$ cat config.mk
export PLATFORM = ihp-sg13g2
export DESIGN_NAME = ser_shift_ctrl
export DESIGN_NICKNAME = d
export VERILOG_FILES = /design/src/rtl/ser_shift_ctrl_pkg.sv /design/src/rtl/ser_shift_ctrl_piso_shift_reg.sv /design/src/rtl/ser_shift_ctrl.sv
export SDC_FILE = /design/constraint.sdc
export NUM_CORES = 1
export LEC_CHECK = 0
export BUFFER_PORTS_ARGS = -buffer_cell sg13g2_buf_4
export CAP_MARGIN = 20
export CORE_MARGIN = 35
export CORE_UTILIZATION = 35
export DETAILED_ROUTE_END_ITERATION = 8
export SYNTH_ARGS = -nofsm -noshare
export SYNTH_HDL_FRONTEND = slang
export SYNTH_SLANG_ARGS = --single-unit
$ cat constraint.sdc
create_clock -name clk -period 1.4 [get_ports clk]
set_input_delay 0.14 -clock clk [delete_from_list [all_inputs] [get_ports clk]]
set_output_delay 0.14 -clock clk [all_outputs]
set_load 0.01 [all_outputs]
$ cat src/rtl/ser_shift_ctrl_pkg.sv
// Shared FSM encoding and default word width for the serializer controller.
package ser_shift_ctrl_pkg;

  localparam int DEFAULT_W = 8;

  typedef enum logic [1:0] {
    ST_IDLE  = 2'd0,
    ST_SHIFT = 2'd1,
    ST_DONE  = 2'd2
  } state_t;

endpackage

$ cat src/rtl/ser_shift_ctrl_piso_shift_reg.sv
// Parallel-in serial-out right-shift register with zero fill; shift wins over load.
// Single-cycle update, no backpressure of its own: the controller decides when ld/sh fire.
module piso_shift_reg
  import ser_shift_ctrl_pkg::*;
#(
  parameter int W = DEFAULT_W
) (
  input  logic         clk,
  input  logic         rst,
  input  logic         ld,
  input  logic         sh,
  input  logic [W-1:0] d,
  output logic [W-1:0] q
);

  logic [W-1:0] r_q;

  always_ff @(posedge clk) begin
    if (rst) begin
      r_q <= '0;
    end else if (sh) begin
      r_q <= {1'b0, r_q[W-1:1]};
    end else if (ld) begin
      r_q <= d;
    end
  end

  assign q = r_q;

endmodule

$ cat src/rtl/ser_shift_ctrl.sv
// Serializes W-bit words LSB-first; first bit one cycle after handshake, W+2 cycles per word.
// ser_ready low freezes the register, bit counter and state, so no bit is lost or repeated.
module ser_shift_ctrl
  import ser_shift_ctrl_pkg::*;
#(
  parameter int W  = DEFAULT_W,
  parameter int CW = $clog2(W)
) (
  input  logic          clk,
  input  logic          rst,
  input  logic          in_valid,
  input  logic [W-1:0]  in_data,
  output logic          in_ready,
  output logic          ser_out,
  output logic          ser_valid,
  input  logic          ser_ready,
  output logic [CW-1:0] bit_cnt,
  output logic          done
);

  localparam logic [CW-1:0] LAST_IDX = CW'(W - 1);

  state_t        r_state;
  state_t        w_state_nxt;
  logic [CW-1:0] r_bit_cnt;
  logic [CW-1:0] w_cnt_nxt;
  logic          w_ld;
  logic          w_sh;
  logic [W-1:0]  w_q;

  piso_shift_reg #(.W(W)) u_piso (
    .clk (clk),
    .rst (rst),
    .ld  (w_ld),
    .sh  (w_sh),
    .d   (in_data),
    .q   (w_q)
  );

  always_ff @(posedge clk) begin
    if (rst) begin
      r_state   <= ST_IDLE;
      r_bit_cnt <= '0;
    end else begin
      r_state   <= w_state_nxt;
      r_bit_cnt <= w_cnt_nxt;
    end
  end

  always_comb begin
    w_state_nxt = r_state;
    w_cnt_nxt   = r_bit_cnt;
    w_ld        = 1'b0;
    w_sh        = 1'b0;
    case (r_state)
      ST_IDLE: begin
        if (in_valid) begin
          w_ld        = 1'b1;
          w_cnt_nxt   = '0;
          w_state_nxt = ST_SHIFT;
        end
      end
      ST_SHIFT: begin
        // Only an accepted transfer advances; a stall leaves everything untouched.
        if (ser_ready) begin
          w_sh = 1'b1;
          if (r_bit_cnt == LAST_IDX) begin
            w_cnt_nxt   = '0;
            w_state_nxt = ST_DONE;
          end else begin
            w_cnt_nxt = r_bit_cnt + CW'(1);
          end
        end
      end
      ST_DONE: begin
        w_state_nxt = ST_IDLE;
      end
      default: begin
        w_state_nxt = ST_IDLE;
      end
    endcase
  end

  assign in_ready  = (r_state == ST_IDLE);
  assign ser_valid = (r_state == ST_SHIFT);
  assign done      = (r_state == ST_DONE);
  assign ser_out   = w_q[0];
  assign bit_cnt   = r_bit_cnt;

endmodule

Word level (Yosys, flattened, before mapping) --
Cells that the tools add are included.
Cells by class: add/subtract/negate cells 1, reductions and logical operators 6, multiplexer cells 14, equality and inequality tests 6
Operators with widths (count):
- two-way mux 7 bit | 2
- two-way mux 3 bit | 3
- two-way mux 2 bit | 3
- case mux 3 bit (2 select lines) | 1
- AND reduction 3 bit | 2
- two-way mux 1 bit | 4
- != test 2 x 1 -> 1 bit (second input constant) | 2
- case mux 2 bit (2 select lines) | 1
- nonzero test 2 bit | 2
- adder 3 x 1 -> 3 bit (second input constant) | 1
- == test 3 bit (second input constant) | 1
- == test 2 x 1 -> 1 bit (second input constant) | 1
- == test 2 bit (second input constant) | 1
- zero test 2 bit | 1
- != test 2 bit (second input constant) | 1
- OR reduction 2 bit | 1
Word-level totals: output and inout port bits 7, bits of input ports 12, bits in registers 13, logic and storage cells 31

Logic depth before layout (Yosys ltp) --
Gate-level depths: netlist of the first run.
depth in word-level cells 4, gate-level depth with buffers 5, depth with buffers taken out 4

Modules after synthesis --
Synthesis of the first run repeated with hierarchy kept, for this count alone.
Second synthesis, totals: cell total of the unflattened synthesis 75, area, all modules 1306.4 um^2
By module, submodules not included:
- piso_shift_reg | cells each 42, seq. area each 391.9 um^2, instances 1, area an instance 791.1 um^2
- ser_shift_ctrl | cells each 33, seq. area each 244.9 um^2, instances 1, area an instance 515.3 um^2

Worst setup path after synthesis of the first run --
No wires, ideal clock.
path kind register to register, start point register r_state[0], end point register u_piso.r_q[7], in the netlist u_piso.q[7], library setup time 138 ps, period minus slack after synthesis 770 ps, path buffers 1, cell stages (with the launch flop) 6, data arrival time 632 ps, setup slack 630 ps, data required time 1262 ps, path through dfrbpq_1 > or2_1 > buf_8 > inv_8 > nand3_1 > a221oi_1
Between the ends: elaborated cells between the ends (all ways) 5, classes of those cells 1 x eq/ne; 2 x mux; 2 x reduce/logical
RTL lines:
- start, declared | line ser_shift_ctrl.sv:23 | state_t r_state;
- start signal, assigned | line ser_shift_ctrl.sv:45 | r_state <= w_state_nxt;
- zero test 2 bit
- via in_ready | line ser_shift_ctrl.sv:13 | output logic in_ready,
- two-way mux 1 bit | line ser_shift_ctrl.sv:55 | case (r_state)
- end signal, assigned | line ser_shift_ctrl_piso_shift_reg.sv:22 | r_q <= {1'b0, r_q[W-1:1]};
- end, declared | line ser_shift_ctrl_piso_shift_reg.sv:16 | logic [W-1:0] r_q;
The timed path passes the listed nets, and every way through them passes these cells. A chain may end at the register's enable or synchronous reset.

Final worst setup path of the first run --
start point register r_state[0], end point output port in_ready
Between the ends: cells in the longest elaborated chain, start to end 1
Ends and longest elaborated chain:
- zero test 2 bit | line ser_shift_ctrl.sv:84 | assign in_ready = (r_state == ST_IDLE);
- end, declared | line ser_shift_ctrl.sv:13
No other way between the ends.

==> results of run 1 <==
[final cells by class]
cell class | instances | area, µm²
clock inverter | 1 | 5.44
timing repair buffer | 26 | 319
clock buffer | 3 | 27.2
multi-input combinational | 62 | 617
fill | 229 | 1820
tie | 13 | 94.3
sequential | 13 | 637
inverter | 6 | 45.4
[placed cells by master (no fill, tap or decap)]
cell and n:
buf_4 18, nand2b_1 2, tiehi 13, nand3b_1 1
nand3_1 4, mux2_1 1, a22oi_1 7, or2_1 1
nand4_1 3, dfrbpq_1 13, a221oi_1 1, buf_1 8
or4_1 2, nor2_1 1, and2_1 8, nand2_1 1
nor3_1 2, nor2b_1 1, a21o_1 2, o21ai_1 15
inv_1 6, buf_2 3, inv_8 1, a21oi_1 9
nor2b_2 1
[metal layers]
metal   global-route usage [%]  vias up  routed length (µm)
Metal1                       -      387                   -
Metal2                    5.82      303                1700
Metal3                    3.91        7                1280
Metal4                       0        0                  15
Metal5                       0        -                   0
[final timing paths]
path	to	cells past startpoint	from
min reg2reg	u_piso.q[0]$_SDFFE_PP0P_	2	u_piso.q[0]$_SDFFE_PP0P_
min	u_piso.q[7]$_SDFFE_PP0P_	2	ser_ready
max	in_ready	4	r_state[0]$_SDFFE_PP0P_
max reg2reg	u_piso.q[7]$_SDFFE_PP0P_	4	r_state[0]$_SDFFE_PP0P_
[kinds of logic (layout without fill, tap and decap cells)]
family	count (synthesis)	after routing	synth area share, %
simple gates	27	27	18.9
other cells	1	13	0.518
mux	1	1	1.30
compound gates	34	34	23.8
buf+inv	12	36	9.98
flops	13	13	45.5
[stage by stage]
stage / hold WS (ns) / setup slack (ns) / total power [mW]
after floorplan: 0.252 / 0.630 / 0.614
after global placement: 0.295 / 0.484 / 0.649
after detailed placement: 0.301 / 0.446 / 0.650
after CTS: 0.133 / 0.354 / 0.765
after global routing: 0.128 / 0.296 / 0.790
final: 0.139 / 0.363 / 0.760
[report_power, final]
part / switching (mW) / internal [mW]
Clock: 0.0744 / 0.0452
Combinational: 0.0544 / 0.0497
Sequential: 0.0105 / 0.525
[state kept, by name (all words and copies together), names as in the netlist]
register,cells
u_piso.q,8
bit_cnt,3
r_state,2
[worst max-delay path, stage by stage, from the launching register on]
cell and delay (ns):
dfrbpq_1 0.25, or2_1 0.19, inv_8 0.04, buf_1 0.12, buf_4 0.13
==> results.yml, run 1 <==
flow_run:
  timing.max_cap.violations: 0
critical_path:
  critical_path_required_ns: 1.26
  worstPathMaxFanout: 7
  crit_path_end_kind: "primary output"
  arrival_ns: 0.90
  cp-start-kind: "flop"
  crit_type: "flop to primary output"
  ff2ff_setup_slack_ns: 0.41
synth:
  yosysMostFrequentCell: "o21ai_1"
  ys_seq_area_share_pct: 45.5
  synth_cells: 88
  yosysWarnings: 1
  netlist.area_leader.share_pct: 45.5
  synth_area_mm2: 0.00140
  synth_common_cells: "o21ai_1 (15), dfrbpq_1 (13), a21oi_1 (9)"
  synthFlopType: "dfrbpq_1"
  synthTopCellsByArea: "dfrbpq_1 (45%), o21ai_1 (9.7%), a21oi_1 (5.8%), a22oi_1 (5.4%), and2_1 (5.2%)"
  synth_area_per_cell_um2: 15.9
  ys_seq_elements: 13
  synth.largest_area_cell: "dfrbpq_1"
  ys_types: 25
clock_tree:
  postCtsSetupRepairBufs: 0
  root_buffer: "buf_2"
  clockBufferDepth: 2
  path_clk_slew_ns: 0.07
  clock-sinks: 13
  post_cts_resized: 0
  htreeDepth: 1
  hold_buffers: 0
  clock_latency_ns: 0.17
  cts_tree: "done"
  cts_made_buffers: 3
routing:
  drc: 0
  vias_per_cell: 5.62
  drt-total-wl_um: 2990
  final_antenna_net_count: 0
  routedWlPerCell_um: 24.1
  dr.pass1.iters: 4
  drt_iter0_drc: 33
  via_count: 697
grt:
  antenna_found_initial: 0
  grt_pass1_wl_um: 4640
  gr-usage-all-layers_pct: 2.38
  grt_pass1_vias: 734
  grt_max_degree: 9
  grt-ovfl-total: 0
worst_hold_path:
  hp-class: "primary input to flop"
timing:
  rsz0062_at_grt: "false"
  maxSlewViolCount: 0
  drv_fanout: 0
  fmax_ghz: 0.964
  hold_viol_final: 0
  setup_violations: 0
  fin_skew_ns: 0.00513
  min_period_ns: 1.04
  fin_crit_sh_pct: 74.1
  slew_headroom_pct: 93.0
  setup_tns_ns: 0
  worst_pin_slew_ns: 0.176
placement:
  gp_congestion: 0.487
  placed_area_mm2: 0.00171
  dpl.hpwl_um: 2440
  dp_cells: 120
  port_buffers: 18
final_layout:
  design_area_mm2: 0.00175
  antenna_cells: 0
  final_util_pct: 49.0
  stdcell_count: 124
  drive_gt1_share_pct: 18.5
  syn_to_final_growth_pct: 24.6
  fin_nets: 137
floorplan:
  die_area_mm2: 0.0178
  coreArea_mm2: 0.00357
  nWellTaps: 0
  rows: 15
  ios: 19
  dieHeight_um: 133
  start_util_pct: 39.3
  die_x_um: 133
power_and_ir_drop:
  peakVddDrop_uv: 2340
  p_per_area_mw_per_mm2: 435
  p_leak_nw: 121
status:
  status: "complete, no violations"
Power figures use the tool's default switching activity.
==> run 2: changes to the inputs <==
clock period = 1 ns   (was 1.4 ns; I/O delays follow)
==> run 2 against run 1 <==
Net effect:
- sequential cell count did not move
- setup slack worse by 0.30 ns
- via count up 5.5%
- global-route usage is 0.056 points lower
- clock power rose by 43%
- routed wire length fell by 0.27%
- largest power group unchanged
==> results.yml, run 2 (synthesis results as in run 1) <==
routing:
  final_antenna_net_count: 0
  dr.pass1.iters: 4
  routedWlPerCell_um: 23.5
  drt-total-wl_um: 2990
  drc: 0
  vias_per_cell: 5.79
  drt_iter0_drc: 34
  via_count: 735
floorplan:
  dieHeight_um: 133
  nWellTaps: 0
  ios: 19
  die_area_mm2: 0.0178
  coreArea_mm2: 0.00357
  start_util_pct: 39.3
  die_x_um: 133
  rows: 15
power_and_ir_drop:
  p_per_area_mw_per_mm2: 605
  p_leak_nw: 120
  peakVddDrop_uv: 3280
final_layout:
  largest_reg_flops: 8
  syn_to_final_growth_pct: 26.8
  final_common_cell: "buf_4"
  drive_gt1_share_pct: 22.0
  layout_common_cells: "buf_4 (18), o21ai_1 (15), tiehi (13)"
  antenna_cells: 0
  fin_nets: 140
worst_hold_path:
  hold_depth: 3
  hp-class: "primary input to flop"
timing:
  setup_tns_ns: 0
  maxSlewViolCount: 0
  hold-worst-slack_ns: 0.101
  drv_fanout: 0
  min_period_ns: 0.938
  rsz0062_at_grt: "false"
  fin_crit_sh_pct: 93.8
  fmax_ghz: 1.07
  setup_violations: 0
  hold_viol_final: 0
  worst_pin_slew_ns: 0.161
  fin_skew_ns: 0.00342
  slew_headroom_pct: 93.6
critical_path:
  cp-start-kind: "flop"
  arrival_ns: 0.84
  crit_path_end_kind: "primary output"
  max_stage_delay_ns: 0.22
  worstPathMaxFanout: 7
  crit_chain: "or2_2, inv_8, buf_2, buf_4"
  r2r_cells: 5
  crit_type: "flop to primary output"
  cp_slowest_cell: "dfrbpq_2"
  critical_path_required_ns: 0.90
clock_tree:
  root_buffer: "buf_2"
  path_clk_slew_ns: 0.08
  clockBufferDepth: 2
  hold_buffers: 0
  clock_latency_ns: 0.18
  clock-sinks: 13
  cts_made_buffers: 3
  cts_tree: "done"
  htreeDepth: 1
placement:
  dpl.hpwl_um: 2430
  port_buffers: 18
  gp_congestion: 0.487
flow_run:
  timing.max_cap.violations: 0
grt:
  grt_pass1_vias: 724
  grt-ovfl-total: 0
  gr-usage-all-layers_pct: 2.33
  grt_pass1_wl_um: 4510
  antenna_found_initial: 0
  grt_max_degree: 9
status:
  status: "complete, no violations"
-- run 2: cell types whose count changed in the layout (fill, tap and decap cells not counted) --
cell      before  now
dfrbpq_2       0    2
buf_1          8    9
dfrbpq_1      13   11
or2_2          0    1
buf_2          3    5
or2_1          1    0
-- run 2: worst paths after layout --
check	slack (ns)	startpoint	to
setup reg to reg	0.08	r_state[0]$_SDFFE_PP0P_	u_piso.q[3]$_SDFFE_PP0P_
setup / recovery	0.06	r_state[0]$_SDFFE_PP0P_	in_ready
hold / removal	0.10	in_data[7]	u_piso.q[7]$_SDFFE_PP0P_
hold reg to reg	0.30	r_state[1]$_SDFFE_PP0P_	r_state[0]$_SDFFE_PP0P_
-- run 2: report_power, final --
| group | internal (mW) | switching, mW | total [mW] |
|---|---|---|---|
| clock | 0.0634 | 0.109 | 0.172 |
| sequential | 0.736 | 0.0149 | 0.751 |
| combinational | 0.0745 | 0.0775 | 0.152 |
-- run 2: worst max-delay path, delay by kind of cell (launching register included) --
family	cells	cell delay [ns]
DFF	1	0.22
and+or+nand+nor	1	0.19
buffers and inverters	3	0.25
-- run 2: per-layer routing --
| metal | wire, µm | track usage, % | vias to the layer above |
|---|---|---|---|
| Metal1 | - | - | 390 |
| Metal2 | 1620 | 5.49 | 325 |
| Metal3 | 1300 | 3.97 | 20 |
| Metal4 | 67 | 0 | 0 |
| Metal5 | 0 | 0 | - |
-- run 2: layout make-up --
| class | count | area, µm² |
|---|---|---|
| fill | 215 | 1790 |
| sequential | 13 | 640 |
| multi-input combinational | 62 | 619 |
| timing repair buffer | 29 | 345 |
| tie | 13 | 94.3 |
| inverter | 6 | 45.4 |
| clock buffer | 3 | 27.2 |
| clock inverter | 1 | 5.44 |
-- run 2: stage by stage --
stage | util (%) | power (mW) | std cells | cell area (µm²) | setup WS, ns
finish | 49.8 | 1.08 | 127 | 1780 | 0.0625
global route | 49.8 | 1.11 | 127 | 1780 | 0.00589
floorplan | - | 0.859 | 100 | 1490 | 0.230
CTS | 49.3 | 1.08 | 125 | 1760 | 0.00586
detailed placement | 48.3 | 0.913 | 121 | 1720 | 0.0911
global placement | 48.3 | 0.911 | 121 | 1720 | 0.131
-- run 2: timing repair --
item	in CTS	in global routing
cloned	0	0
setup buffers	0	2
resized for setup	1	2
endpoints found under the setup margin	1	2
pin swaps	0	1
==> run 3: changes to the inputs <==
CTS_BUF_LIST = sg13g2_buf_4   (was not set)
==> run 3 against run 2 <==
Net effect:
- sequential power rose by 0.8%
- highest routed layer unchanged
- sequential share of layout area fell by 0.25 points
- first-iteration DRC count rose by 74%
- hold slack improved by 0.010 ns
- die area did not move
- global-route usage rose by 0.078 points
- sequential cell count did not move
==> results.yml, run 3 (synthesis results as in run 1) <==
status:
  status: "complete, no violations"
worst_hold_path:
  min_from: "in_data[7]"
  hp-class: "primary input to flop"
  holdPathEnd: "u_piso.q[7]$_SDFFE_PP0P_"
  hold_depth: 3
critical_path:
  crit_type: "flop to primary output"
  cp-start-kind: "flop"
  crit_family: "buffers and inverters"
  r2r_end: "u_piso.q[3]$_SDFFE_PP0P_"
  critical_path_required_ns: 0.90
  r2r-start: "r_state[1]$_SDFFE_PP0P_"
  crit_path_end_kind: "primary output"
  cp_slowest_cell: "dfrbpq_1"
  crit_chain: "or2_2, inv_8, buf_2, buf_4"
  ff2ff_setup_slack_ns: 0.12
  arrival_ns: 0.84
  critPathBufInv: 3
  worstPathMaxFanout: 7
  r2r_cells: 4
  max_stage_delay_ns: 0.22
timing:
  fin_crit_sh_pct: 93.7
  hold_viol_final: 0
  maxSlewViolCount: 0
  fmax_ghz: 1.07
  setup_violations: 0
  setup_tns_ns: 0
  min_period_ns: 0.937
  slew_headroom_pct: 93.6
  drv_fanout: 0
  worst_pin_slew_ns: 0.159
  rsz0062_at_grt: "false"
  worst_slack_ns: 0.0632
  fin_skew_ns: 0.00288
grt:
  grt_pass1_vias: 727
  grt_pass1_wl_um: 4650
  gr-usage-all-layers_pct: 2.41
  grt_max_degree: 9
  antenna_found_initial: 0
  grt-ovfl-total: 0
routing:
  via_count: 731
  routedWlPerCell_um: 24.2
  dr.pass1.iters: 4
  drt_iter0_drc: 59
  drc: 0
  vias_per_cell: 5.80
  final_antenna_net_count: 0
  drt-total-wl_um: 3050
flow_run:
  timing.max_cap.violations: 0
floorplan:
  die_area_mm2: 0.0178
  start_util_pct: 39.3
  dieHeight_um: 133
  rows: 15
  coreArea_mm2: 0.00357
  nWellTaps: 0
  ios: 19
  die_x_um: 133
final_layout:
  final-seq-area_um2: 639
  largest_reg_flops: 8
  layout_common_cells: "buf_4 (21), o21ai_1 (15), tiehi (13)"
  syn_to_final_growth_pct: 27.3
  multi_input_area_um2: 619
  fin_nets: 139
  fill_cells: 214
  final_common_cell: "buf_4"
  drive_gt1_share_pct: 21.4
  antenna_cells: 0
power_and_ir_drop:
  peakVddDrop_uv: 7590
  p_per_area_mw_per_mm2: 636
  p_leak_nw: 120
clock_tree:
  htreeDepth: 1
  hold_buffers: 0
  root_buffer: "buf_4"
  path_clk_slew_ns: 0.05
  clock_latency_ns: 0.18
  cts_tree: "done"
  cts_made_buffers: 3
  clockBufferDepth: 2
  clock-sinks: 13
placement:
  dpl_worst_slack_ns: 0.0911
  dpl.hpwl_um: 2430
  gp_congestion: 0.487
  port_buffers: 18
## run 3: changes by cell type in the layout (fill, tap and decap cells not counted)
cell / before / now
buf_2: 5 / 2
buf_4: 18 / 21
buf_1: 9 / 8
dfrbpq_1: 11 / 12
dfrbpq_2: 2 / 1
## run 3: layout make-up
type,count,share of cell area [%]
tie cells,13,5.29
inverters,6,2.54
clock inverters,1,0.305
flip-flops and latches,13,35.8
multi-input cells,62,34.7
clock buffers,3,2.44
repair buffers,28,18.9
## run 3: how the worst max path moves through the flow
stage / from / to / slack [ns] / depth (start not counted)
2_1_floorplan: r_state[0]$_SDFFE_PP0P_ / u_piso.q[7]$_SDFFE_PP0P_ / 0.23 / 5
4_1_cts: r_state[0]$_SDFFE_PP0P_ / in_ready / 0.02 / 4
3_3_place_gp: r_state[0]$_SDFFE_PP0P_ / u_piso.q[5]$_SDFFE_PP0P_ / 0.13 / 4
5_1_grt: r_state[1]$_SDFFE_PP0P_ / in_ready / 0.006 / 4
3_5_place_dp: r_state[0]$_SDFFE_PP0P_ / u_piso.q[3]$_SDFFE_PP0P_ / 0.09 / 4
6_report: r_state[1]$_SDFFE_PP0P_ / in_ready / 0.06 / 4
## run 3: per-stage QoR
| step | hold WS (ns) | area, µm² | power [mW] | utilization, % | std cells |
|---|---|---|---|---|---|
| detailed placement | 0.299 | 1720 | 0.913 | 48.3 | 121 |
| CTS | 0.108 | 1770 | 1.14 | 49.7 | 125 |
| finish | 0.111 | 1780 | 1.13 | 50.0 | 126 |
| floorplan | 0.212 | 1490 | 0.859 | - | 100 |
| global route | 0.119 | 1780 | 1.17 | 50.0 | 126 |
| global placement | 0.288 | 1720 | 0.911 | 48.3 | 121 |
## run 3: per-layer routing
metal	share of wire (%)	wire (µm)	global-route usage (%)
Metal2	54	1650	5.80
Metal3	43	1320	4.01
Metal4	2.5	76	0
Metal5	0	0	0
## run 3: repair_timing
item	CTS	global route
setup buffers	0	1
setup endpoints to repair	0	2
gates resized for setup	0	2
## run 3: report_power, final
group	switching (mW)	internal [mW]
sequential	0.0155	0.742
clock	0.112	0.114
combinational	0.0781	0.0735
total	0.206	0.929
## run 3: worst reg2reg max path, stage delays in order, from the launching register on
cell      delay [ns]
dfrbpq_1        0.22
or2_2           0.19
buf_1           0.15
o21ai_1         0.11
a21oi_1         0.09
